## config.mk

```make
export PLATFORM = asap7
export DESIGN_NAME = icache_mem_responder
export DESIGN_NICKNAME = d
export VERILOG_FILES = /design/src/rtl/icache_mem_responder.sv
export SDC_FILE = /design/constraint.sdc
export NUM_CORES = 1
export LEC_CHECK = 0
export BUFFER_PORTS_ARGS = -buffer_cell BUFx2_ASAP7_75t_R
export CAP_MARGIN = 10
export CORE_UTILIZATION = 45
export CORNER = BC
export CTS_CLUSTER_SIZE = 14
export DETAILED_ROUTE_END_ITERATION = 10
export GPL_TIMING_DRIVEN = 0
export PLACE_DENSITY = 0.72
export SYNTH_ARGS = -nofsm -noshare
export SYNTH_HDL_FRONTEND = slang
export SYNTH_SLANG_ARGS = --single-unit
```

## constraint.sdc

```tcl
# times in ps, capacitances in fF
create_clock -name clk -period 181 [get_ports clk]
set_input_delay 9.05 -clock clk [delete_from_list [all_inputs] [get_ports clk]]
set_output_delay 9.05 -clock clk [all_outputs]
set_load 0.5 [all_outputs]
```

## src/rtl/icache_mem_responder.sv

```systemverilog
// Instruction-cache line-fill responder: latency wait, then a valid/ready burst of one line.
// Optional macro CRITICAL_WORD_FIRST_EN starts the burst at the missed word and wraps.
module icache_mem_responder #(
    parameter int ADDR_WIDTH     = 16,
    parameter int WORD_WIDTH     = 32,
    parameter int WORDS_PER_LINE = 4,
    parameter int MEM_LATENCY    = 3
) (
    input  logic                              clk,
    input  logic                              arst_n,
    input  logic                              i_halt,
    input  logic                              i_req_valid,
    input  logic [ADDR_WIDTH-1:0]             i_req_addr,
    output logic                              o_req_ready,
    output logic                              o_rd_en,
    output logic [ADDR_WIDTH-1:0]             o_rd_addr,
    input  logic [WORD_WIDTH-1:0]             i_rd_data,
    output logic                              o_data_valid,
    output logic [WORD_WIDTH-1:0]             o_data,
    output logic [$clog2(WORDS_PER_LINE)-1:0] o_word_offset,
    input  logic                              i_data_ready,
    output logic                              o_data_received,
    output logic                              o_busy
);

    localparam int OFF_W = $clog2(WORDS_PER_LINE);
    localparam int CNT_W = (MEM_LATENCY > 1) ? $clog2(MEM_LATENCY) : 1;

    typedef enum logic [1:0] {
        S_IDLE,
        S_WAIT,
        S_FETCH,
        S_BEAT
    } state_t;

    state_t                r_state;
    logic [CNT_W-1:0]      r_cnt;
    logic [ADDR_WIDTH-1:0] r_base;
    logic [OFF_W-1:0]      r_offset;
    logic [OFF_W-1:0]      r_beat_cnt;
    logic                  r_data_valid;
    logic                  r_pending;
    logic [WORD_WIDTH-1:0] r_data;

    logic                  w_accept;
    logic                  w_beat_done;
    logic                  w_last;
    logic [OFF_W-1:0]      w_next_off;
    logic [OFF_W-1:0]      w_rd_off;
    logic [OFF_W-1:0]      w_start_off;

`ifdef CRITICAL_WORD_FIRST_EN
    assign w_start_off = i_req_addr[OFF_W-1:0];
`else
    assign w_start_off = '0;
`endif

    assign w_accept    = i_req_valid & o_req_ready;
    assign w_last      = (r_beat_cnt == OFF_W'(WORDS_PER_LINE - 1));
    assign w_beat_done = (r_state == S_BEAT) & r_data_valid & i_data_ready & ~i_halt;
    assign w_next_off  = r_offset + 1'b1;
    assign w_rd_off    = (r_state == S_BEAT) ? w_next_off : r_offset;

    assign o_req_ready     = (r_state == S_IDLE) & ~i_halt;
    assign o_rd_en         = ~i_halt & ((r_state == S_FETCH) | (w_beat_done & ~w_last));
    assign o_rd_addr       = r_base | ADDR_WIDTH'(w_rd_off);
    assign o_data_valid    = r_data_valid;
    assign o_word_offset   = r_offset;
    assign o_data_received = r_data_valid & w_last;
    assign o_busy          = (r_state != S_IDLE);

    // Read data is passed straight through in the cycle after a read and held
    // in r_data afterwards, so a beat is valid one cycle after its o_rd_en.
    assign o_data = r_pending ? i_rd_data : r_data;

    always_ff @(posedge clk or negedge arst_n) begin
        if (!arst_n) begin
            r_state      <= S_IDLE;
            r_cnt        <= '0;
            r_base       <= '0;
            r_offset     <= '0;
            r_beat_cnt   <= '0;
            r_data_valid <= 1'b0;
            r_pending    <= 1'b0;
            r_data       <= '0;
        end else if (!i_halt) begin
            r_pending <= o_rd_en;
            if (r_pending) begin
                r_data <= i_rd_data;
            end
            case (r_state)
                S_IDLE: begin
                    if (w_accept) begin
                        r_base     <= i_req_addr & ~ADDR_WIDTH'(WORDS_PER_LINE - 1);
                        r_offset   <= w_start_off;
                        r_beat_cnt <= '0;
                        r_cnt      <= CNT_W'(MEM_LATENCY - 1);
                        r_state    <= S_WAIT;
                    end
                end
                S_WAIT: begin
                    if (r_cnt == '0) begin
                        r_state <= S_FETCH;
                    end else begin
                        r_cnt <= r_cnt - 1'b1;
                    end
                end
                S_FETCH: begin
                    r_data_valid <= 1'b1;
                    r_state      <= S_BEAT;
                end
                S_BEAT: begin
                    if (w_beat_done) begin
                        if (w_last) begin
                            r_data_valid <= 1'b0;
                            r_state      <= S_IDLE;
                        end else begin
                            r_offset   <= w_next_off;
                            r_beat_cnt <= r_beat_cnt + 1'b1;
                        end
                    end
                end
                default: r_state <= S_IDLE;
            endcase
        end
    end

endmodule

```

==> After elaboration in Yosys (flattened, before gate mapping) <==
Cells that the tools add are included.
{ "word_totals": {"regBits": 56, "output_inout_bits": 55} }
{ "op_classes": {"n_addsub": 3, "eq_ne": 10, "muxes": 20, "n_bitwise": 12, "reduce_logical": 11} }
{ "ops": {"columns": ["operator", "count"], "rows": [
  ["$mux W32", 1],
  ["$mux W2", 12],
  ["$or A16 B2 Y16", 1],
  ["$ne A2 B2 Y1 const B", 6],
  ["$pmux W2 S2", 3],
  ["$reduce_and A5 Y1", 2],
  ["$and A1 B1 Y1", 8],
  ["$pmux W2 S4", 1],
  ["$reduce_and A4 Y1", 2],
  ["$reduce_bool A2 Y1", 4],
  ["$eq A2 B2 Y1 const B", 3],
  ["$add A2 B1 Y2 const B", 2],
  ["$logic_not A2 Y1", 2],
  ["$reduce_and A3 Y1", 1],
  ["$eq A2 B1 Y1 const B", 1],
  ["$mux W1", 2],
  ["$not A1 Y1", 2],
  ["$pmux W1 S2", 1],
  ["$sub A2 B1 Y2 const B", 1],
  ["$or A1 B1 Y1", 1]
]} }

==> Longest topological paths before layout <==
Gate-level depths: netlist (run 1).
{ "depth": {"ltp_word": 7, "mapped_depth": 7, "mapped_depth_nobuf": 4} }

==> Worst setup path before layout (run 1) <==
Ideal clock, no wire load.
{ "synth_path": {"path_kind": "flip-flop to flip-flop", "startpoint": "register r_state[1]", "endpoint": "register r_offset[1] (netlist: o_word_offset[1])", "setup_ps": 15.4, "arrival_time_ps": 137.2, "required_ps": 165.6, "setup_slack_ps": 28.4, "path_stages_with_launch": 5, "n_path_buf": 1, "period_less_slack_ps": 152.6, "cell_sequence": "DFFASRHQNx1 BUFx2 AND2x2 OR4x1 NAND3x1"} }
{ "synth_between": {"elab_chain_cells": 6, "elab_cells_between_ends": 13, "cone_classes": "4 x eq/ne; 1 x mux; 5 x bitwise; 3 x reduce/logical"} }
{ "synth_lines": {"columns": ["element", "line", "source"], "rows": [
  ["start, declared", "36", "state_t r_state;"],
  ["start signal, assigned", "78", "r_state <= S_IDLE;"],
  ["start signal, assigned", "98", "r_state <= S_WAIT;"],
  ["start signal, assigned", "103", "r_state <= S_FETCH;"],
  ["$eq A2 B2 Y1", "60, 91", null],
  ["$and A1 B1 Y1 (3 in series)", "60", "assign w_beat_done = (r_state == S_BEAT) & r_data_valid & i_data_ready & ~i_halt;"],
  ["$ne A2 B2 Y1 (no line)", null, null],
  ["$reduce_and A5 Y1 (no line)", null, null],
  ["end signal, assigned", "95", "r_offset <= w_start_off;"],
  ["end signal, assigned", "118", "r_offset <= w_next_off;"],
  ["end, declared", "39", "logic [OFF_W-1:0] r_offset;"]
]} }
Several ways; a longest one is shown, not always the timed one.
A chain may end at the register's enable or synchronous reset.

==> Worst setup path in the final report (run 1) <==
{ "layout_path": {"startpoint": "register r_state[0]", "endpoint": "output port o_rd_addr[1]"} }
{ "layout_between": {"elab_chain_cells": 3} }
{ "layout_lines": {"columns": ["element", "line", "source"], "rows": [
  ["$eq A2 B2 Y1", "62", "assign w_rd_off = (r_state == S_BEAT) ? w_next_off : r_offset;"],
  ["$mux W2", "62", null],
  ["$or A16 B2 Y16", "66", "assign o_rd_addr = r_base | ADDR_WIDTH'(w_rd_off);"],
  ["end, declared", "16", "output logic [ADDR_WIDTH-1:0] o_rd_addr,"]
]} }
No other way between the ends.

==> results_dict.tcl, run 1 <==
set metrics [dict create \
    outcome "complete, but fails checks" \
    violations "setup timing" \
    seq_area_frac_synth_pct 47.13 \
    grt_max_degree 57 \
    drt-initial-drc-count 52 \
    ys_ff_latch 56 \
    finalCritPeriodShare_pct 103.5 \
    core_area_um2 96.58 \
    final_hold_viol_count 0 \
    criticalPathCategory "flip-flop to output port" \
    hp-class "input pin to flip-flop" \
    layout_common_cells "BUFx2, DFFASRHQNx1, TIEHIx1" \
    start_util_pct 46.63 \
    dp.final_hpwl_um 714.2 \
    drc 0 \
    clkTransAtPathRegs_ps 38 \
    finClkSkew_ps 4.903 \
    dieHeight_um 12.00 \
    cts_buffers 5 \
    dpl_worst_slack_ps 18.92 \
    final_area_um2 68.50 \
    ant_nets 0 \
    ios 108 \
    grt-ovfl-total 0 \
    start_kind "flip-flop" \
    synth.area.top_cells "DFFASRHQNx1, NAND2x1, OAI21x1, OA21x2, NOR2x1" \
    die-area_um2 144.1 \
    fmax_ghz 5.340 \
    track_usage_pct 8.820 \
    layout-drive-gt1-share_pct 54.19 \
    p_leak_nw 38.27 \
    synth_top_cell_area_share_pct 47.13 \
    worst_slew_pin_slew_ps 199.1 \
    htree_num_levels 2 \
    syn-instance-count 314 \
    maxCapViolations 0 \
    vias 3905 \
    viasPerCell 5.944 \
    grt_pass1_vias 3810 \
    drtPass1Iterations 3 \
    synth_area_leader_cell "DFFASRHQNx1" \
    peakVddDrop_uv 13040 \
    min_period_ps 187.3 \
    gp_congestion 0.5192 \
    yosysWarnings 1 \
    final_net_count 637 \
    cts_root_buf "BUFx2" \
    port_buffers 104 \
    rows 36 \
    worst-path-max-fanout 5 \
    finalSetupViolCount 28 \
    power_density_nw_per_um2 42250 \
    grt_pass1_wl_um 1717 \
    cts_tree "built" \
    area_growth_pct 52.09 \
    synth.distinct_cells 28 \
    die_w_um 12.00 \
    cp-end-kind "output port" \
    wl_per_cell_um 1.630 \
    drt-total-wl_um 1071 \
    clk_latency_ps 45 \
    cp.required_ps 172 \
    cts.sinks 56 \
    postPlaceCellArea_um2 57.12 \
    antenna_cells 0 \
    cts_max_path_buffers 2 \
    layout_setup_ws_ps -6.253 \
    avgSynthCellArea_um2 0.1434 \
    rsz0062_at_grt "true" \
    layout_commonest_cell "BUFx2" \
    relSlewSlack_pct 37.79 \
    synth.cell_area_um2 45.04 \
    slew_viol_final 0 \
    arrival_ps 178 \
]
## area by class of cell
type | instances | area (µm²)
multi-input cells | 209 | 21.83
repair buffers | 209 | 16.29
fillers | 504 | 28.08
inverters | 27 | 1.239
clock inverters | 2 | 0.1604
clock buffers | 6 | 0.5978
plain buffers | 20 | 2.610
flip-flops and latches | 56 | 21.23
tie cells | 56 | 2.449
well taps | 72 | 2.100
## kinds of logic (layout without fill, tap and decap cells)
| kind of cell | count (synthesis) | after routing | synth area share (%) |
|---|---|---|---|
| AOI/OAI and AO/OA | 98 | 98 | 23.18 |
| buffers and inverters | 48 | 264 | 7.025 |
| other | 1 | 56 | 0.09712 |
| DFF | 56 | 56 | 47.13 |
| and+or+nand+nor | 109 | 109 | 21.85 |
| xor gates and xnor gates | 2 | 2 | 0.7122 |
## metrics by stage
stage | hold slack (ps) | std cells | TNS (ps) | utilization, % | total power, W
after floorplan | -7.854 | 369 | 0 | - | 0.001882
after global placement | 24.23 | 545 | 0 | 59.15 | 0.002295
after detailed placement | 24.22 | 545 | 0 | 59.15 | 0.002306
after CTS | 0.02068 | 645 | -72.49 | 68.72 | 0.002779
after global routing | 0.2761 | 657 | -297.7 | 70.92 | 0.003002
final | 0.6881 | 657 | -88.91 | 70.92 | 0.002894
## critical path, stage by stage, from the launching register on
cell and delay [ps]:
DFFASRHQNx1 58, BUFx3 21, OR3x1 22, XNOR2x2 21, BUFx3 12
## state kept, by name (all words and copies together) (netlist names)
| name | flops |
|---|---|
| o_word_offset | 2 |
| r_state | 2 |
| r_pending | 1 |
| r_cnt | 2 |
| r_data | 32 |
| r_base | 14 |
| r_beat_cnt | 2 |
| o_data_valid | 1 |
## Yosys cell counts
master	n
AO21x2	6
OA211x2	2
BUFx2	13
NAND3x1	1
BUFx3	5
AND2x2	4
AND5x1	1
AOI21x1	2
OR3x2	1
OAI21x1	36
INVx4	1
AO21x1	13
OA22x2	1
OR5x1	4
AND3x1	3
DFFASRHQNx1	56
INVx1	26
OR4x1	1
NAND2x1	66
BUFx12f	1
OR3x1	4
OR2x2	3
XNOR2x2	2
TIEHIx1	1
BUFx6f	2
AND4x1	4
OA21x2	38
NOR2x1	17
## metal layers
metal / vias up / wire length (µm) / track usage, %
M4: 68 / 94 / 2.987
M7: - / 0 / 0
M1: 1511 / - / -
M5: 0 / 58 / 3.339
M2: 2081 / 382 / 18.29
M3: 245 / 535 / 18.53
M6: 0 / 0 / 0
## power breakdown
group / internal, W / switching (W)
clock network: 0.0000837 / 0.000154
logic: 0.00100 / 0.000668
registers: 0.000793 / 0.000195
## final timing paths
check                           depth (start not counted)               end     startpoint  slack (ps)
worst max-delay path                                    4      o_rd_addr[1]     r_state[0]          -6
worst min-delay path                                    5        r_data[27]  i_rd_data[27]         0.7
worst max register to register                          6        r_base[15]     r_state[1]           5
worst min register to register                          1          r_cnt[0]       r_cnt[0]          48
max in group asynchronous                               2  o_word_offset[1]         arst_n         131
min in group asynchronous                               2        r_data[12]         arst_n           2
## what timing repair did
item                                    in CTS  in global routing
gates cloned                                 2                  2
setup buffers                               10                 11
hold buffers                                80                  0
pin swaps                                    5                 25
endpoints found under the setup margin      36                 44
gates resized for setup                     42                 34
hold endpoints to repair                    52                  0
Note: power is estimated with default switching activity, not from simulation.
==> inputs of run 2 (changes only) <==
Settings changed: GPL_TIMING_DRIVEN 0 to default, PLACE_DENSITY 0.72 to default, PLACE_DENSITY_LB_ADDON from default to 0.15.
==> results_dict.tcl, run 2 (synthesized netlist as in run 1, its figures left out) <==
set metrics [dict create \
    layout_common_cells "BUFx2, NAND2x1, DFFASRHQNx1, TIEHIx1, OA21x2" \
    dpl_worst_slack_ps 18.66 \
    worst_slew_pin_slew_ps 144.2 \
    grt_max_degree 69 \
    crit_path_start "r_pending" \
    grt-ovfl-total 0 \
    cp_slowest_stage_delay_ps 51 \
    power_w 0.002789 \
    layout_commonest_cell "BUFx2" \
    relSlewSlack_pct 54.93 \
    slew_viol_final 0 \
    crit_buf_inv 3 \
    drt-total-wl_um 1060 \
    drtPass1Iterations 3 \
    cts_max_path_buffers 2 \
    htree_num_levels 2 \
    clkTransAtPathRegs_ps 41 \
    largest_register_ffs 32 \
    layout_setup_ws_ps -5.745 \
    start_kind "flip-flop" \
    track_usage_pct 8.831 \
    vias 3915 \
    min_period_ps 186.7 \
    drt-m2-wl_um 359 \
    die-area_um2 144.1 \
    wl_per_cell_um 1.599 \
    gp_congestion 0.5571 \
    p_leak_nw 36.48 \
    hp-class "input pin to flip-flop" \
    cts_tree "built" \
    finalSetupViolCount 28 \
    final_net_count 643 \
    final_core_util_pct 70.09 \
    power_density_nw_per_um2 41200 \
    drc 0 \
    outcome "complete, but fails checks" \
    core_area_um2 96.58 \
    die_w_um 12.00 \
    peakVddDrop_uv 13060 \
    fillerInstances 522 \
    wl_m4_um 92 \
    largest-register "r_data" \
    cts_root_buf "BUFx2" \
    rows 36 \
    ios 108 \
    top_regs "r_data: 32 flops, r_base: 14 flops" \
    clk_latency_ps 45 \
    final_hold_viol_count 0 \
    layout-drive-gt1-share_pct 52.96 \
    arrival_ps 178 \
    r2r_setup_slack_ps 3 \
    dp.final_hpwl_um 659.8 \
    route.m3.wl_um 553 \
    antenna_cells 0 \
    cp.required_ps 172 \
    cts.sinks 56 \
    fmax_ghz 5.355 \
    port_buffers 105 \
    cp_cell_sequence "INVx3 -> BUFx12f -> NAND2x1 -> OAI21x1 -> BUFx2" \
    grt_pass1_wl_um 1719 \
    finClkSkew_ps 5.346 \
    cp-end-kind "output port" \
    rsz0062_at_grt "true" \
    violations "setup timing" \
    drt-initial-drc-count 147 \
    finalCritPeriodShare_pct 103.2 \
    worst-path-max-fanout 10 \
    viasPerCell 5.905 \
    maxCapViolations 0 \
    cts_buffers 5 \
    reg2reg_from "r_state[0]" \
    ant_nets 0 \
    crit_family "buffers and inverters" \
    critPathSlowestCell "DFFASRHQNx1" \
    start_util_pct 46.63 \
    grt_pass1_vias 3745 \
    dieHeight_um 12.00 \
    area_growth_pct 50.31 \
    hp-start "i_rd_data[13]" \
    criticalPathCategory "flip-flop to output port" \
]
-- run 2: cell types whose count changed in the layout (fill, tap and decap cells not counted) --
cell / previous run / this run
BUFx3: 45 / 26
BUFx4f: 2 / 1
NAND2x1: 45 / 56
BUFx12: 1 / 0
BUFx12f: 5 / 4
INVx3: 1 / 2
BUFx2: 175 / 202
INVx1: 25 / 24
NAND2x2: 21 / 10
INVx4: 2 / 1
INVx5: 0 / 2
-- run 2: worst paths after layout --
kind,end,cells past startpoint
max,o_data[23],5
min,r_data[13],5
max reg2reg,r_base[12],6
min reg2reg,r_cnt[0],1
max in group asynchronous,r_pending,5
min in group asynchronous,r_base[3],5
-- run 2: where the power goes --
| part | internal, W | leakage (nW) | switching [W] |
|---|---|---|---|
| logic | 0.000944 | 29.3 | 0.000642 |
| registers | 0.000792 | 6.77 | 0.000196 |
| clock network | 0.0000529 | 0.429 | 0.000162 |
-- run 2: what timing repair did --
action / 4_1_cts / 5_1_grt
setup endpoints to repair: 35 / 35
hold buffers: 96 / 9
setup buffers: 4 / 8
hold endpoints to repair: 70 / 9
gates cloned: 2 / 1
resized for setup: 11 / 29
pin swaps: 1 / 1
-- run 2: layer usage --
| metal | part of all wire, % | vias up | GRT usage, % |
|---|---|---|---|
| M5 | 5.1 | 0 | 2.806 |
| M2 | 34 | 2095 | 18.46 |
| M4 | 8.7 | 62 | 2.851 |
| M3 | 52 | 235 | 18.92 |
| M1 | - | 1523 | - |
| M6 | 0 | 0 | 0 |
| M7 | 0 | - | 0 |
-- run 2: cell type report --
type | count | area, µm² | share of cell area [%]
Clock inverter | 3 | 0.2770 | 0.4092
Clock buffer | 5 | 0.3645 | 0.5384
Timing Repair Buffer | 235 | 18.82 | 27.81
Sequential cell | 56 | 21.23 | 31.36
Multi-Input combinational cell | 209 | 21.18 | 31.29
Inverter | 27 | 1.268 | 1.874
Tap cell | 72 | 2.100 | 3.101
Tie cell | 56 | 2.449 | 3.618
-- run 2: worst min-delay path, stage by stage --
cell and delay, ps:
BUFx2 11, BUFx2 12, NAND2x1 7, OAI21x1 7
OA21x2 16
-- run 2: metrics by stage --
| stage | cell area (µm²) | hold slack (ps) | instances | setup TNS (ps) |
|---|---|---|---|---|
| CTS | 65.09 | 0.01602 | 645 | -67.92 |
| floorplan | 47.44 | -7.854 | 369 | 0 |
| global placement | 56.44 | 16.84 | 535 | 0 |
| detailed placement | 56.44 | 17.19 | 535 | 0 |
| global route | 67.69 | 0.4782 | 663 | -293.6 |
| finish | 67.69 | 1.584 | 663 | -87.85 |
